--- src/rtl/turkey_sensor_driver_if.sv ---
// Sensor-driver bundle: start/dir/dwell request side plus beam pair, status and sent counters.
// Latency: none, plain wires; the driver registers every output it places on this bundle.
// Backpressure: none; start is a level request honoured only while the driver is idle. TURKEY_BACKOUT_EN adds backout.
interface turkey_sensor_driver_if #(
   parameter int DWELL_W = 8,
   parameter int CNT_W   = 8
);
   logic               start;
   logic               dir;
   logic [DWELL_W-1:0] dwell;
`ifdef TURKEY_BACKOUT_EN
   logic               backout;
`endif
   logic               L;
   logic               R;
   logic               busy;
   logic               done;
   logic [CNT_W-1:0]   lr_sent;
   logic [CNT_W-1:0]   rl_sent;

`ifdef TURKEY_BACKOUT_EN
   // Driver side: takes the request, produces beams and status
   modport master (input start, dir, dwell, backout,
                   output L, R, busy, done, lr_sent, rl_sent);
   // Requester / beam consumer side
   modport slave  (output start, dir, dwell, backout,
                   input L, R, busy, done, lr_sent, rl_sent);
`else
   // Driver side: takes the request, produces beams and status
   modport master (input start, dir, dwell,
                   output L, R, busy, done, lr_sent, rl_sent);
   // Requester / beam consumer side
   modport slave  (output start, dir, dwell,
                   input L, R, busy, done, lr_sent, rl_sent);
`endif
endinterface

--- src/rtl/turkey_sensor_driver.sv ---
// Turkey-gate stimulus: plays one crossing on active-low beams L/R (ENTER, BOTH, EXIT, CLEAR).
// Latency: beams show ENTER one cycle after start is sampled in IDLE; crossing = 3*max(dwell,1)+1 cycles.
// Backpressure: start ignored while busy (not queued). TURKEY_BACKOUT_EN adds a retreat sequence, uncounted.
module turkey_sensor_driver #(
   parameter int DWELL_W = 8,
   parameter int CNT_W   = 8
) (
   input  logic                  clk,
   input  logic                  reset_n,
   turkey_sensor_driver_if.master bus
);

   typedef enum logic [2:0] {IDLE, ENTER, BOTH, EXIT, CLEAR} state_t;

   state_t             state_q;
   logic               L_q, R_q, busy_q, done_q;
   logic               dir_q;
   logic               retreat_q;      // second ENTER of a backout sequence
   logic [DWELL_W-1:0] dwell_q;        // effective dwell, never zero
   logic [DWELL_W-1:0] cnt_q;
   logic [CNT_W-1:0]   lr_q, rl_q;

   logic [DWELL_W-1:0] dwell_ld_d;
   logic               phase_end;
   logic               backout_now;

   // dwell = 0 behaves as 1 so every phase is visible for at least one cycle
   assign dwell_ld_d = (bus.dwell == '0) ? DWELL_W'(1) : bus.dwell;
   assign phase_end  = (cnt_q == DWELL_W'(1));

`ifdef TURKEY_BACKOUT_EN
   logic backout_q;

   // Latch the retreat request together with the accepted start
   always_ff @(posedge clk or negedge reset_n) begin
      if (!reset_n) begin
         backout_q <= 1'b0;
      end else if (state_q == IDLE && bus.start) begin
         backout_q <= bus.backout;
      end
   end

   assign backout_now = backout_q;
`else
   assign backout_now = 1'b0;
`endif

   // Crossing sequencer with registered beams, status and sent counters
   always_ff @(posedge clk or negedge reset_n) begin
      if (!reset_n) begin
         state_q   <= IDLE;
         L_q       <= 1'b1;
         R_q       <= 1'b1;
         busy_q    <= 1'b0;
         done_q    <= 1'b0;
         dir_q     <= 1'b0;
         retreat_q <= 1'b0;
         dwell_q   <= '0;
         cnt_q     <= '0;
         lr_q      <= '0;
         rl_q      <= '0;
      end else begin
         done_q <= 1'b0;
         case (state_q)
            IDLE: begin
               if (bus.start) begin
                  state_q   <= ENTER;
                  dir_q     <= bus.dir;
                  dwell_q   <= dwell_ld_d;
                  cnt_q     <= dwell_ld_d;
                  retreat_q <= 1'b0;
                  busy_q    <= 1'b1;
                  // entry side blocked first: left for dir 0, right for dir 1
                  L_q       <= bus.dir;
                  R_q       <= ~bus.dir;
               end
            end
            ENTER: begin
               if (!phase_end) begin
                  cnt_q <= cnt_q - DWELL_W'(1);
               end else if (retreat_q) begin
                  // turkey backed out: finish without counting it
                  state_q <= CLEAR;
                  cnt_q   <= '0;
                  L_q     <= 1'b1;
                  R_q     <= 1'b1;
                  done_q  <= 1'b1;
               end else begin
                  state_q <= BOTH;
                  cnt_q   <= dwell_q;
                  L_q     <= 1'b0;
                  R_q     <= 1'b0;
               end
            end
            BOTH: begin
               if (!phase_end) begin
                  cnt_q <= cnt_q - DWELL_W'(1);
               end else if (backout_now) begin
                  state_q   <= ENTER;
                  retreat_q <= 1'b1;
                  cnt_q     <= dwell_q;
                  L_q       <= dir_q;
                  R_q       <= ~dir_q;
               end else begin
                  state_q <= EXIT;
                  cnt_q   <= dwell_q;
                  L_q     <= ~dir_q;
                  R_q     <= dir_q;
               end
            end
            EXIT: begin
               if (!phase_end) begin
                  cnt_q <= cnt_q - DWELL_W'(1);
               end else begin
                  state_q <= CLEAR;
                  cnt_q   <= '0;
                  L_q     <= 1'b1;
                  R_q     <= 1'b1;
                  done_q  <= 1'b1;
                  if (dir_q) rl_q <= rl_q + CNT_W'(1);
                  else       lr_q <= lr_q + CNT_W'(1);
               end
            end
            CLEAR: begin
               state_q <= IDLE;
               busy_q  <= 1'b0;
            end
            default: begin
               state_q <= IDLE;
               L_q     <= 1'b1;
               R_q     <= 1'b1;
               busy_q  <= 1'b0;
            end
         endcase
      end
   end

   assign bus.L       = L_q;
   assign bus.R       = R_q;
   assign bus.busy    = busy_q;
   assign bus.done    = done_q;
   assign bus.lr_sent = lr_q;
   assign bus.rl_sent = rl_q;

endmodule

--- src/flat_wrapper.sv ---
// flat-port wrapper written by rule: the top's interface ports become plain ports
module turkey_sensor_driver_flat 
#(
   parameter int DWELL_W = 8,
   parameter int CNT_W   = 8
)
  (clk, reset_n, bus_start, bus_dir, bus_dwell, bus_L, bus_R, bus_busy, bus_done, bus_lr_sent, bus_rl_sent);
  turkey_sensor_driver_if #(.DWELL_W(DWELL_W), .CNT_W(CNT_W)) bus_i ();
  input  logic clk;
  input  logic reset_n;
  input wire logic [$bits(bus_i.start)-1:0] bus_start;
  input wire logic [$bits(bus_i.dir)-1:0] bus_dir;
  input wire logic [$bits(bus_i.dwell)-1:0] bus_dwell;
  output wire logic [$bits(bus_i.L)-1:0] bus_L;
  output wire logic [$bits(bus_i.R)-1:0] bus_R;
  output wire logic [$bits(bus_i.busy)-1:0] bus_busy;
  output wire logic [$bits(bus_i.done)-1:0] bus_done;
  output wire logic [$bits(bus_i.lr_sent)-1:0] bus_lr_sent;
  output wire logic [$bits(bus_i.rl_sent)-1:0] bus_rl_sent;
  assign bus_i.start = bus_start;
  assign bus_i.dir = bus_dir;
  assign bus_i.dwell = bus_dwell;
  assign bus_L = bus_i.L;
  assign bus_R = bus_i.R;
  assign bus_busy = bus_i.busy;
  assign bus_done = bus_i.done;
  assign bus_lr_sent = bus_i.lr_sent;
  assign bus_rl_sent = bus_i.rl_sent;
  turkey_sensor_driver #(.DWELL_W(DWELL_W), .CNT_W(CNT_W)) u_core (.clk(clk), .reset_n(reset_n), .bus(bus_i));
endmodule
--- config.mk ---
export PLATFORM = ihp-sg13g2
export DESIGN_NAME = turkey_sensor_driver_flat
export DESIGN_NICKNAME = d
export VERILOG_FILES = /design/src/rtl/turkey_sensor_driver_if.sv /design/src/rtl/turkey_sensor_driver.sv /design/src/flat_wrapper.sv
export SDC_FILE = /design/constraint.sdc
export NUM_CORES = 1
export LEC_CHECK = 0
export BUFFER_PORTS_ARGS = -buffer_cell sg13g2_buf_2
export CORE_ASPECT_RATIO = 0.8
export CORE_UTILIZATION = 50
export DETAILED_ROUTE_END_ITERATION = 10
export PLACE_DENSITY_LB_ADDON = 0.3
export RECOVER_POWER = 25
export SLEW_MARGIN = 10
export SYNTH_ARGS = -nofsm -noshare
export SYNTH_HDL_FRONTEND = slang
export SYNTH_SLANG_ARGS = --single-unit
--- constraint.sdc ---
create_clock -name clk -period 1.2 [get_ports clk]
set_input_delay 0.24 -clock clk [delete_from_list [all_inputs] [get_ports clk]]
set_output_delay 0.24 -clock clk [all_outputs]
set_load 0.02 [all_outputs]
**Yosys cells after proc, flatten, opt, wreduce, memory -nomap -nowiden**

Cells that the tools add are included.

- Flip-flop bits (word level): 40
- Bits in latches: 0
- Bits in writable memories: 0
- Memory bits (read-only): 0
- Input port bits: 12
- Output and inout bits: 20
- Logic and storage cells: 60
- Memories: 0

- $add $sub $neg: 3
- Multiply operators: 0
- Div/mod/pow operators: 0
- $lt $le $gt $ge: 0
- Eq/ne operators: 9
- Shifts and indexed selects: 0
- Muxes and demuxes: 22
- Bitwise logic cells: 4
- Reduce and logical (&&, ||, !) cells: 12

Operators by type and width:

| cell | count |
|---|---|
| two-way mux 8 bit | 4 |
| one-hot mux 8 bit (3 select lines) | 1 |
| adder 8 x 1 -> 8 bit (second input constant) | 2 |
| two-way mux 3 bit | 4 |
| one-hot mux 3 bit (4 select lines) | 1 |
| one-hot mux 1 bit (5 select lines) | 2 |
| two-way mux 1 bit | 9 |
| == test 8 x 1 -> 1 bit (second input constant) | 1 |
| zero test 8 bit | 1 |
| subtractor 8 x 1 -> 8 bit (second input constant) | 1 |
| == test 3 x 2 -> 1 bit (second input constant) | 2 |
| != test 2 x 1 -> 1 bit (second input constant) | 3 |
| AND reduction 2 bit | 3 |
| AND reduction 3 bit | 2 |
| AND reduction 5 bit | 1 |
| NOT 1 bit | 4 |
| AND reduction 4 bit | 1 |
| nonzero test 4 bit | 1 |
| == test 3 x 1 -> 1 bit (second input constant) | 1 |
| == test 3 bit (second input constant) | 1 |
| zero test 3 bit | 1 |
| OR reduction 3 bit | 1 |
| != test 2 bit (second input constant) | 1 |
| one-hot mux 1 bit (2 select lines) | 1 |
| OR reduction 2 bit | 1 |

**Longest topological paths before layout**

Gate-level depths: netlist (run 1).

- Depth in word-level cells: 4
- Mapped depth: 7

**Worst setup path before layout (run 1)**

Ideal clock, no wire load.

- Path type: register to register
- Start: reg u_core.cnt_q[2]
- End: reg u_core.rl_q[7] (netlist: u_core.bus.rl_sent[7])
- Data arrival time: 1046 ps
- Required time: 1076 ps
- Path slack: 29 ps
- Cell stages (with the launch flop): 6
- Path buffers: 0
- Path through: dfrbpq_1 > or4_1 > or4_1 > nor3_2 > nand3_1 > xnor2_1

- Cells in the longest elaborated chain, start to end: 2

Ends and longest elaborated chain:

| item | RTL line | RTL |
|---|---|---|
| start: declaration | turkey_sensor_driver.sv:20 | `logic [DWELL_W-1:0] cnt_q;` |
| start signal: assignment | turkey_sensor_driver.sv:70 | `cnt_q <= dwell_ld_d;` |
| start signal: assignment | turkey_sensor_driver.sv:80 | `cnt_q <= cnt_q - DWELL_W'(1);` |
| start signal: assignment | turkey_sensor_driver.sv:90 | `cnt_q <= dwell_q;` |
| == test 8 x 1 -> 1 bit | turkey_sensor_driver.sv:29 | `assign phase_end = (cnt_q == DWELL_W'(1));` |
| AND reduction 3 bit (no line) | n/a |  |
| end signal: assignment | turkey_sensor_driver.sv:120 | `if (dir_q) rl_q <= rl_q + CNT_W'(1);` |
| end: declaration | turkey_sensor_driver.sv:21 | `logic [CNT_W-1:0] lr_q, rl_q;` |

Every way passes these cells.
A chain may end at the register's enable or synchronous reset.

**Worst setup path in the final report (run 1)**

- Start: reg u_core.cnt_q[3]
- End: reg u_core.lr_q[7] (netlist: u_core.bus.lr_sent[7])

- Cells in the longest elaborated chain, start to end: 2

Ends and longest elaborated chain:

| item | RTL line | RTL |
|---|---|---|
| == test 8 x 1 -> 1 bit | turkey_sensor_driver.sv:29 |  |
| AND reduction 3 bit (no line) | n/a |  |
| end signal: assignment | turkey_sensor_driver.sv:121 | `else lr_q <= lr_q + CNT_W'(1);` |
| end: declaration | turkey_sensor_driver.sv:21 |  |

Every way passes these cells.

==> results of run 1 <==
-- worst reg2reg max path, stage by stage, from the launching register on --
cell and delay [ps]:
dfrbpq_1 180, or4_1 240, or4_1 290, nor3_2 170
nand3_1 120, xnor2_1 110
-- logic make-up after synthesis --
group	after synthesis	share of synthesized area, %
AO/OA/AOI/OAI	42	12.13
XOR/XNOR	18	7.247
buffers and inverters	18	3.422
flip-flops	40	54.36
multiplexers	7	3.523
AND/OR/NAND/NOR	74	19.33
-- worst max-delay path by stage --
stage | startpoint | to | cells after the start
detailed placement | u_core.cnt_q[1]$_DFFE_PN0P_ | u_core.bus.lr_sent[7]$_DFFE_PN0P_ | 5
global route | u_core.cnt_q[3]$_DFFE_PN0P_ | u_core.bus.lr_sent[7]$_DFFE_PN0P_ | 5
finish | u_core.cnt_q[3]$_DFFE_PN0P_ | u_core.bus.lr_sent[7]$_DFFE_PN0P_ | 5
global placement | u_core.cnt_q[1]$_DFFE_PN0P_ | u_core.bus.lr_sent[7]$_DFFE_PN0P_ | 5
floorplan | u_core.cnt_q[2]$_DFFE_PN0P_ | u_core.bus.rl_sent[7]$_DFFE_PN0P_ | 5
CTS | u_core.state_q[0]$_DFFE_PN0P_ | u_core.bus.lr_sent[7]$_DFFE_PN0P_ | 5
-- synth_stat cells --
master / n / share of area [%]
buf_4: 1 / 0.40
nor2_1: 13 / 2.6
o21ai_1: 14 / 3.5
nand2b_1: 3 / 0.75
nor2b_1: 3 / 0.75
or4_1: 4 / 1.6
inv_1: 9 / 1.4
nand4_1: 3 / 0.91
buf_1: 6 / 1.2
nand2_1: 15 / 3.0
xnor2_1: 13 / 5.2
xor2_1: 5 / 2.0
or3_1: 3 / 1.1
a221oi_1: 6 / 2.4
and3_1: 1 / 0.35
nand3b_1: 2 / 0.70
inv_2: 1 / 0.20
nor3_1: 9 / 2.3
a21o_1: 5 / 1.8
buf_2: 1 / 0.25
nor4_1: 3 / 0.91
a22oi_1: 3 / 0.90
mux2_1: 7 / 3.5
or2_1: 3 / 0.75
a21oi_1: 14 / 3.5
nand3_1: 7 / 1.8
and2_1: 2 / 0.50
nor3_2: 3 / 1.4
dfrbpq_1: 40 / 54
-- through the flow --
stage                     power [uW]  setup TNS (ps)  util (%)  hold slack (ps)  cells
after global routing            4166          -325.9     63.51            204.7    273
after global placement          3378               0     60.27            270.7    257
after CTS                       3941               0     62.20            212.0    266
final                           3970          -8.908     63.51            223.7    273
after floorplan                 3062               0         -            266.0    199
after detailed placement        3393          -32.54     60.27            276.5    257
-- power by group through the flow --
stage | clock, uW | combinational [uW] | sequential, uW
finish | 543 | 987 | 2440
global placement | 0 | 928 | 2450
floorplan | 0 | 630 | 2430
global route | 606 | 1090 | 2470
CTS | 562 | 940 | 2440
detailed placement | 0 | 931 | 2460
-- state kept, by name (all words and copies together) (netlist names) --
name / count
u_core.bus.lr_sent: 8
u_core.bus.rl_sent: 8
u_core.cnt_q: 8
u_core.dwell_q: 8
u_core.state_q: 3
u_core.bus.L: 1
u_core.bus.R: 1
u_core.bus.busy: 1
u_core.bus.done: 1
u_core.dir_q: 1
-- layer usage --
layer   vias to the layer above  routed length, um  global-route usage [%]
Metal1                      886                  -                       -
Metal2                      776               3343                   15.36
Metal3                       20               3076                   10.70
Metal4                        0                 92                       0
Metal5                        -                  0                       0
-- cell usage in the layout, fill, tap and decap left out, types with 4 or more instances in the layout --
master and count:
nor2_1 12, xnor2_1 13, o21ai_1 14, nand3_1 7
nor3_1 5, or4_1 4, buf_1 35, nor3_2 7
a21oi_1 14, nand2_1 15, inv_1 9, mux2_1 7
buf_2 36, xor2_1 5, dfrbpq_1 40, a221oi_1 6
buf_4 11, a21o_1 5
-- what timing repair did --
action,in CTS,in global routing
endpoints found under the hold margin,0,0
setup buffers,0,7
pin swaps,1,14
setup endpoints to repair,3,14
resized for setup,0,9
-- layout make-up --
| class | instances | area [sq um] |
|---|---|---|
| Fill cell | 338 | 2478 |
| Sequential cell | 40 | 1960 |
| Multi-Input combinational cell | 141 | 1557 |
| Timing Repair Buffer | 73 | 609.6 |
| Clock buffer | 9 | 130.6 |
| Inverter | 10 | 56.25 |
==> results_dict.tcl, run 1 <==
set metrics [dict create \
    cts_tree "built" \
    r2r_start "u_core.cnt_q[3]$_DFFE_PN0P_" \
    coreArea_sq_um 6791 \
    cts_root_buffer "buf_4" \
    hold_viol_final 0 \
    power_leakage_uw 0.1799 \
    crit_buf_inv 0 \
    slowest_delay_ps 290 \
    violations "setup timing" \
    vdd_drop_max_mv 5.363 \
    fin_skew_ps 2.905 \
    clk_latency_ps 220 \
    min-delay-start "bus_dwell[0]" \
    cp_cell_sequence "or4_1 -> or4_1 -> nor3_2 -> nand3_1 -> xnor2_1" \
    drv_fanout 0 \
    crit_family "simple AND/OR/NAND/NOR gates" \
    layout_min_cycle_time_ps 1209 \
    pre_cts_ws_ps -22.57 \
    reg2reg_depth 5 \
    clock.fmax_mhz 827.2 \
    synth_cell_types 29 \
    drv_slew 0 \
    cts_hold_buf 0 \
    die_h_um 111.0 \
    r2r_slack_ps -9 \
    avgViaCountPerCell 6.161 \
    power_switching_uw 950.1 \
    drc 0 \
    status "complete, but fails checks" \
    power.internal_uw 3020 \
    ios 32 \
    syn-num-nets 211 \
    period_share_pct 100.7 \
    ant_nets 0 \
    drive_above_1_share_pct 20.88 \
    syn_inst 199 \
    path_max_fanout 4 \
    nets 287 \
    final_cell_area_sq_um 4313 \
    critPathCaptureType "register" \
    powerDensity_nw_per_um2 920.5 \
    die-area_sq_um 14420 \
    max_slew_margin_pct 90.24 \
    combPwrFrac_pct 24.8 \
    gp_congestion 0.4950 \
    crit_top_cell "or4_1" \
    hold_path_end "u_core.dwell_q[0]$_DFFE_PN0P_" \
    p_clk_share_pct 13.7 \
    tap_cells 0 \
    grt_max_degree 9 \
    min_path_type "in2reg" \
    drtIter0Drc 97 \
    first_pass_iters 4 \
    synth_seq_cells 40 \
    grt_setup_unrepaired "true" \
    slowest_stage "or4_1" \
    dp_hpwl_mm 5.061 \
    avgRoutedWirePerCell_um 23.85 \
    grt-ovfl-total 0 \
    finalSetupViolCount 1 \
    critPathKind "reg2reg" \
    initial_core_util_pct 53.09 \
    ys_warn_count 1 \
    r2r_end "u_core.bus.lr_sent[7]$_DFFE_PN0P_" \
    syn_to_final_growth_pct 19.63 \
    start_kind "register" \
    cts-htree-levels 3 \
    synth_area_sq_um 3605 \
    fin_ws_ps -8.908 \
    required_ps 1310 \
    diodes 0 \
    avgSynthCellArea_sq_um 18.12 \
    clk_pin_slew_ps 40 \
    wirelength_mm 6.511 \
    arrival_ps 1310 \
    grt_usage_pct 6.360 \
    swShare_pct 23.93 \
    worst_slew_pin_slew_ps 244.8 \
    synth.yosys.seq_area_share_pct 54.36 \
    min_path_cells 3 \
    grt_pass1_wl_mm 10.17 \
    rows 19 \
    numCtsBuffers 9 \
    post_dp_cell_area_sq_um 4093 \
    grt_pass1_vias 1691 \
    die_w_um 129.9 \
    cap_violations 0 \
    io_buffers 31 \
    clock_path_buffers 2 \
    antenna_found_initial 0 \
    seqPwrFrac_pct 61.5 \
    cts.sinks 40 \
    vias 1682 \
]
Power figures use the tool's default switching activity.
==> run 2: changes to the inputs <==
--- a/config.mk
+++ b/config.mk
@@ -11,6 +11,7 @@
 export DETAILED_ROUTE_END_ITERATION = 10
 export PLACE_DENSITY_LB_ADDON = 0.3
 export RECOVER_POWER = 25
+export SETUP_SLACK_MARGIN = 0.4
 export SLEW_MARGIN = 10
 export SYNTH_ARGS = -nofsm -noshare
 export SYNTH_HDL_FRONTEND = slang
==> run 2 against run 1 <==
- the flow still finishes with violations (setup timing)
- fmax rose by 0.43%
- non-clock buffer count rose by 14
- clock power rose by 19%
- global-route usage rose by 0.86 points
- final area rose by 14%
- largest cell class unchanged
- critical path depth rose by 1
- total power rose by 7.9%
- utilization rose by 9.0 points
- combinational power rose by 17%
- critical endpoint unchanged
==> results_dict.tcl, run 2 (synthesis results as in run 1) <==
set metrics [dict create \
    required_ps 1310 \
    cts_hold_buf 0 \
    syn_to_final_growth_pct 36.59 \
    avgViaCountPerCell 6.464 \
    initial_core_util_pct 53.09 \
    arrival_ps 1310 \
    avgRoutedWirePerCell_um 27.28 \
    dp_hpwl_mm 5.159 \
    finalSetupViolCount 2 \
    p_clk_share_pct 15.1 \
    power_leakage_uw 0.1623 \
    diodes 0 \
    violations "setup timing" \
    ios 32 \
    cts_root_buffer "buf_4" \
    path_max_fanout 4 \
    cp_cell_sequence "or3_1 -> or4_1 -> buf_1 -> nor3_2 -> nand3_1 -> xnor2_1" \
    critPathKind "reg2reg" \
    multi_input_area_sq_um 1622 \
    gp_congestion 0.4800 \
    coreArea_sq_um 6791 \
    grt_pass1_vias 1839 \
    vias 1894 \
    power.internal_uw 3202 \
    tap_cells 0 \
    clock.fmax_mhz 830.7 \
    grt_usage_pct 7.217 \
    worst_slew_pin_slew_ps 251.8 \
    die_h_um 111.0 \
    grt_setup_unrepaired "true" \
    drtIter0Drc 117 \
    clock_path_buffers 2 \
    drv_slew 0 \
    layout_common_cells "buf_1 (50), buf_8 (21), dfrbpq_2 (21)" \
    nets 301 \
    dr_wl_metal3_mm 3.419 \
    die_w_um 129.9 \
    ant_nets 0 \
    antenna_found_initial 0 \
    top_layer_used "Metal5" \
    power_switching_uw 1081 \
    status "complete, but fails checks" \
    powerDensity_nw_per_um2 869.7 \
    swShare_pct 25.23 \
    place_inst 253 \
    slowest_stage "or4_1" \
    finalNonFillerCells 293 \
    tns_ps -7.326 \
    numCtsBuffers 9 \
    seqCellArea_sq_um 1998 \
    seqPwrFrac_pct 58.1 \
    hold_viol_final 0 \
    first_pass_iters 4 \
    rows 19 \
    fin_ws_ps -3.735 \
    max_slew_margin_pct 89.96 \
    clk_latency_ps 230 \
    layout_min_cycle_time_ps 1204 \
    vdd_drop_max_mv 4.908 \
    cap_violations 0 \
    die-area_sq_um 14420 \
    grt-ovfl-total 0 \
    slowest_delay_ps 250 \
    cts_tree "built" \
    startpoint "u_core.cnt_q[5]$_DFFE_PN0P_" \
    min_path_type "in2reg" \
    r2r_start "u_core.cnt_q[5]$_DFFE_PN0P_" \
    final_common_cell "buf_1" \
    wl_metal4_um 549 \
    wl_metal2_mm 4.011 \
    drc 0 \
    grt_pass1_wl_mm 11.52 \
    cts.sinks 40 \
    io_buffers 31 \
    drv_fanout 0 \
    wirelength_mm 7.993 \
    fillers 277 \
    grt_max_degree 9 \
    cts-htree-levels 3 \
    critPathCaptureType "register" \
    drive_above_1_share_pct 33.45 \
    start_kind "register" \
    clk_pin_slew_ps 50 \
    pre_cts_ws_ps 11.97 \
    fin_skew_ps 8.620 \
    total_power_uw 4283 \
    min-delay-start "bus_dwell[3]" \
    combPwrFrac_pct 26.8 \
    period_share_pct 100.3 \
]
[run 2: critical path, delay by kind of cell (launching register included)]
family	cells	cell delay (ps)
simple gates	4	650
flops	1	210
buf+inv	1	100
xor+xnor	1	100
[run 2: cell type report]
class / count / share of cell area [%]
flip-flops and latches: 40 / 40.57
multi-input cells: 141 / 32.94
repair buffers: 87 / 21.67
clock buffers: 15 / 3.537
inverters: 10 / 1.290
[run 2: power groups by stage]
stage          clock (uW)  sequential, uW  combinational, uW
6_report              645            2490               1150
5_1_grt               701            2520               1250
4_1_cts               650            2470               1010
3_5_place_dp            0            2480                925
3_3_place_gp            0            2470                929
2_1_floorplan           0            2440                664
[run 2: metrics by stage]
step	cell area, sq um	util [%]	hold WS (ps)
after global routing	4924	72.51	193.8
after CTS	4616	67.97	201.7
after floorplan	3671	-	269.7
final	4924	72.51	209.4
after global placement	4099	60.35	270.2
after detailed placement	4099	60.35	273.1
[run 2: path summary, 6_finish.rpt]
| check | endpoint | slack, ps | depth (start not counted) |
|---|---|---|---|
| max | u_core.bus.lr_sent[7]$_DFFE_PN0P_ | -4 | 6 |
| min | u_core.dwell_q[3]$_DFFE_PN0P_ | 210 | 2 |
| max reg2reg | u_core.bus.lr_sent[7]$_DFFE_PN0P_ | -4 | 6 |
| min reg2reg | u_core.bus.busy$_DFFE_PN0P_ | 280 | 2 |
| max in group asynchronous | u_core.cnt_q[2]$_DFFE_PN0P_ | 530 | 2 |
| min in group asynchronous | u_core.cnt_q[3]$_DFFE_PN0P_ | 370 | 1 |
[run 2: metal layers]
layer | vias up | GRT usage (%)
Metal5 | - | 0
Metal1 | 921 | -
Metal3 | 85 | 11.40
Metal2 | 883 | 18.22
Metal4 | 5 | 0.2327
[run 2: what timing repair did]
action,4_1_cts,5_1_grt
setup endpoints to repair,54,56
gates resized for setup,47,22
setup buffers,8,17
pin swaps,10,10
gates cloned,0,0
==> run 3: changes to the inputs <==
==> constraint.sdc (replaced) <==
create_clock -name clk -period 1.2 [get_ports clk]
set_input_delay 0 -clock clk [delete_from_list [all_inputs] [get_ports clk]]
set_output_delay 0 -clock clk [all_outputs]
set_load 0.02 [all_outputs]
==> run 3 against run 2 <==
- the run now ends clean
- fmax up 1.3%
- sequential power hardly changed
- combinational power increased by 3%
- non-clock buffer count is 2 higher
==> results_dict.tcl, run 3 (synthesis results as in run 1) <==
set metrics [dict create \
    clock_path_buffers 2 \
    die_w_um 129.9 \
    grt-ovfl-total 0 \
    max_slew_margin_pct 89.76 \
    diodes 0 \
    gp_congestion 0.4749 \
    avgViaCountPerCell 6.112 \
    hold_viol_final 0 \
    ant_nets 0 \
    avgRoutedWirePerCell_um 26.18 \
    ios 32 \
    vias 1803 \
    rows 19 \
    grt_setup_unrepaired "true" \
    cts_root_buffer "buf_4" \
    tns_ps 0 \
    wirelength_mm 7.723 \
    dp_hpwl_mm 5.294 \
    first_pass_iters 4 \
    clk_latency_ps 230 \
    crit_buf_inv 1 \
    period_share_pct 98.99 \
    critPathCaptureType "register" \
    fin_skew_ps 5.615 \
    slowest_delay_ps 260 \
    initial_core_util_pct 53.09 \
    drive_above_1_share_pct 29.49 \
    antenna_found_initial 0 \
    slowest_stage "or4_1" \
    cp_cell_sequence "or4_1 -> or4_1 -> nor3_2 -> buf_1 -> xor2_1" \
    finalSetupViolCount 0 \
    arrival_ps 1290 \
    total_power_uw 4308 \
    numCtsBuffers 9 \
    status "finished clean" \
    powerDensity_nw_per_um2 890.8 \
    cts-htree-levels 3 \
    layout_min_cycle_time_ps 1188 \
    power_leakage_uw 0.1584 \
    drc 0 \
    drv_slew 0 \
    start_kind "register" \
    drtIter0Drc 110 \
    path_max_fanout 4 \
    crit_family "simple AND/OR/NAND/NOR gates" \
    critPathKind "reg2reg" \
    syn_to_final_growth_pct 34.12 \
    min_path_type "in2reg" \
    clk_pin_slew_ps 40 \
    vdd_drop_max_mv 12.88 \
    final_common_cell "buf_1" \
    tap_cells 0 \
    die_h_um 111.0 \
    cap_violations 0 \
    required_ps 1300 \
    io_buffers 31 \
    nets 303 \
    holdWs_ps 18.04 \
    grt_usage_pct 7.583 \
    coreArea_sq_um 6791 \
    grt_max_degree 9 \
    drv_fanout 0 \
    grt_pass1_wl_mm 12.12 \
    clock.fmax_mhz 841.9 \
    cts.sinks 40 \
    worst_slew_pin_slew_ps 256.7 \
    die-area_sq_um 14420 \
    layout_common_cells "buf_1 (51), dfrbpq_1 (34), buf_2 (26)" \
    crit_top_cell "or4_1" \
    cts_tree "built" \
    grt_pass1_vias 1904 \
]
==> run 3: cell types whose count changed in the layout (fill, tap and decap cells not counted), sizes merged <==
cell	delta
buf	-5
dlygate4sd3	+7
==> run 3: what timing repair did <==
action	4_1_cts	5_1_grt
endpoints found under the setup margin	40	40
setup buffers	14	5
pin swaps	20	19
hold endpoints to repair	6	1
hold buffers	6	1
gates resized for setup	39	18
==> run 3: through the flow <==
step | cells | setup WS (ps) | utilization, % | cell area [sq um]
2_1_floorplan | 199 | 87.05 | - | 3671
3_3_place_gp | 254 | 46.72 | 60.41 | 4102
3_5_place_dp | 254 | 24.12 | 60.41 | 4102
4_1_cts | 289 | 52.64 | 69.30 | 4707
5_1_grt | 295 | -63.18 | 71.20 | 4835
6_report | 295 | 12.15 | 71.20 | 4835
==> run 3: report_power, final <==
part / internal, uW / switching (uW)
logic: 583 / 610
registers: 2300 / 174
clock network: 331 / 305
total: 3220 / 1090
==> run 3: area by class of cell <==
class                           instances  area [sq um]
Clock buffer                           15         174.2
Sequential cell                        40          1970
Inverter                               10         68.95
Timing Repair Buffer                   89         948.9
Multi-Input combinational cell        141          1673
Fill cell                             303          1956
==> run 3: tightest hold or removal path, delay by kind of cell <==
kind | cells | cell delay, ps
compound gates | 1 | 80
simple gates | 1 | 30
buf+inv | 1 | 110
==> run 3: worst paths after layout <==
path                            slack [ps]                               from                                end  cells past startpoint
worst max-delay path                    10        u_core.cnt_q[1]$_DFFE_PN0P_  u_core.bus.rl_sent[5]$_DFFE_PN0P_                      5
worst min-delay path                    20                          bus_start        u_core.bus.busy$_DFFE_PN0P_                      3
worst max register to register          10        u_core.cnt_q[1]$_DFFE_PN0P_  u_core.bus.rl_sent[5]$_DFFE_PN0P_                      5
worst min register to register         270  u_core.bus.rl_sent[7]$_DFFE_PN0P_  u_core.bus.rl_sent[7]$_DFFE_PN0P_                      1
max in group asynchronous              420                            reset_n      u_core.dwell_q[4]$_DFFE_PN0P_                      3
min in group asynchronous              450                            reset_n      u_core.state_q[0]$_DFFE_PN0P_                      2
==> run 3: layer usage <==
| metal | routed length (um) | up-vias | global-route usage [%] |
|---|---|---|---|
| Metal5 | 0 | - | 0 |
| Metal4 | 322 | 0 | 0 |
| Metal3 | 3236 | 55 | 11.40 |
| Metal2 | 4164 | 815 | 20.18 |
| Metal1 | - | 933 | - |
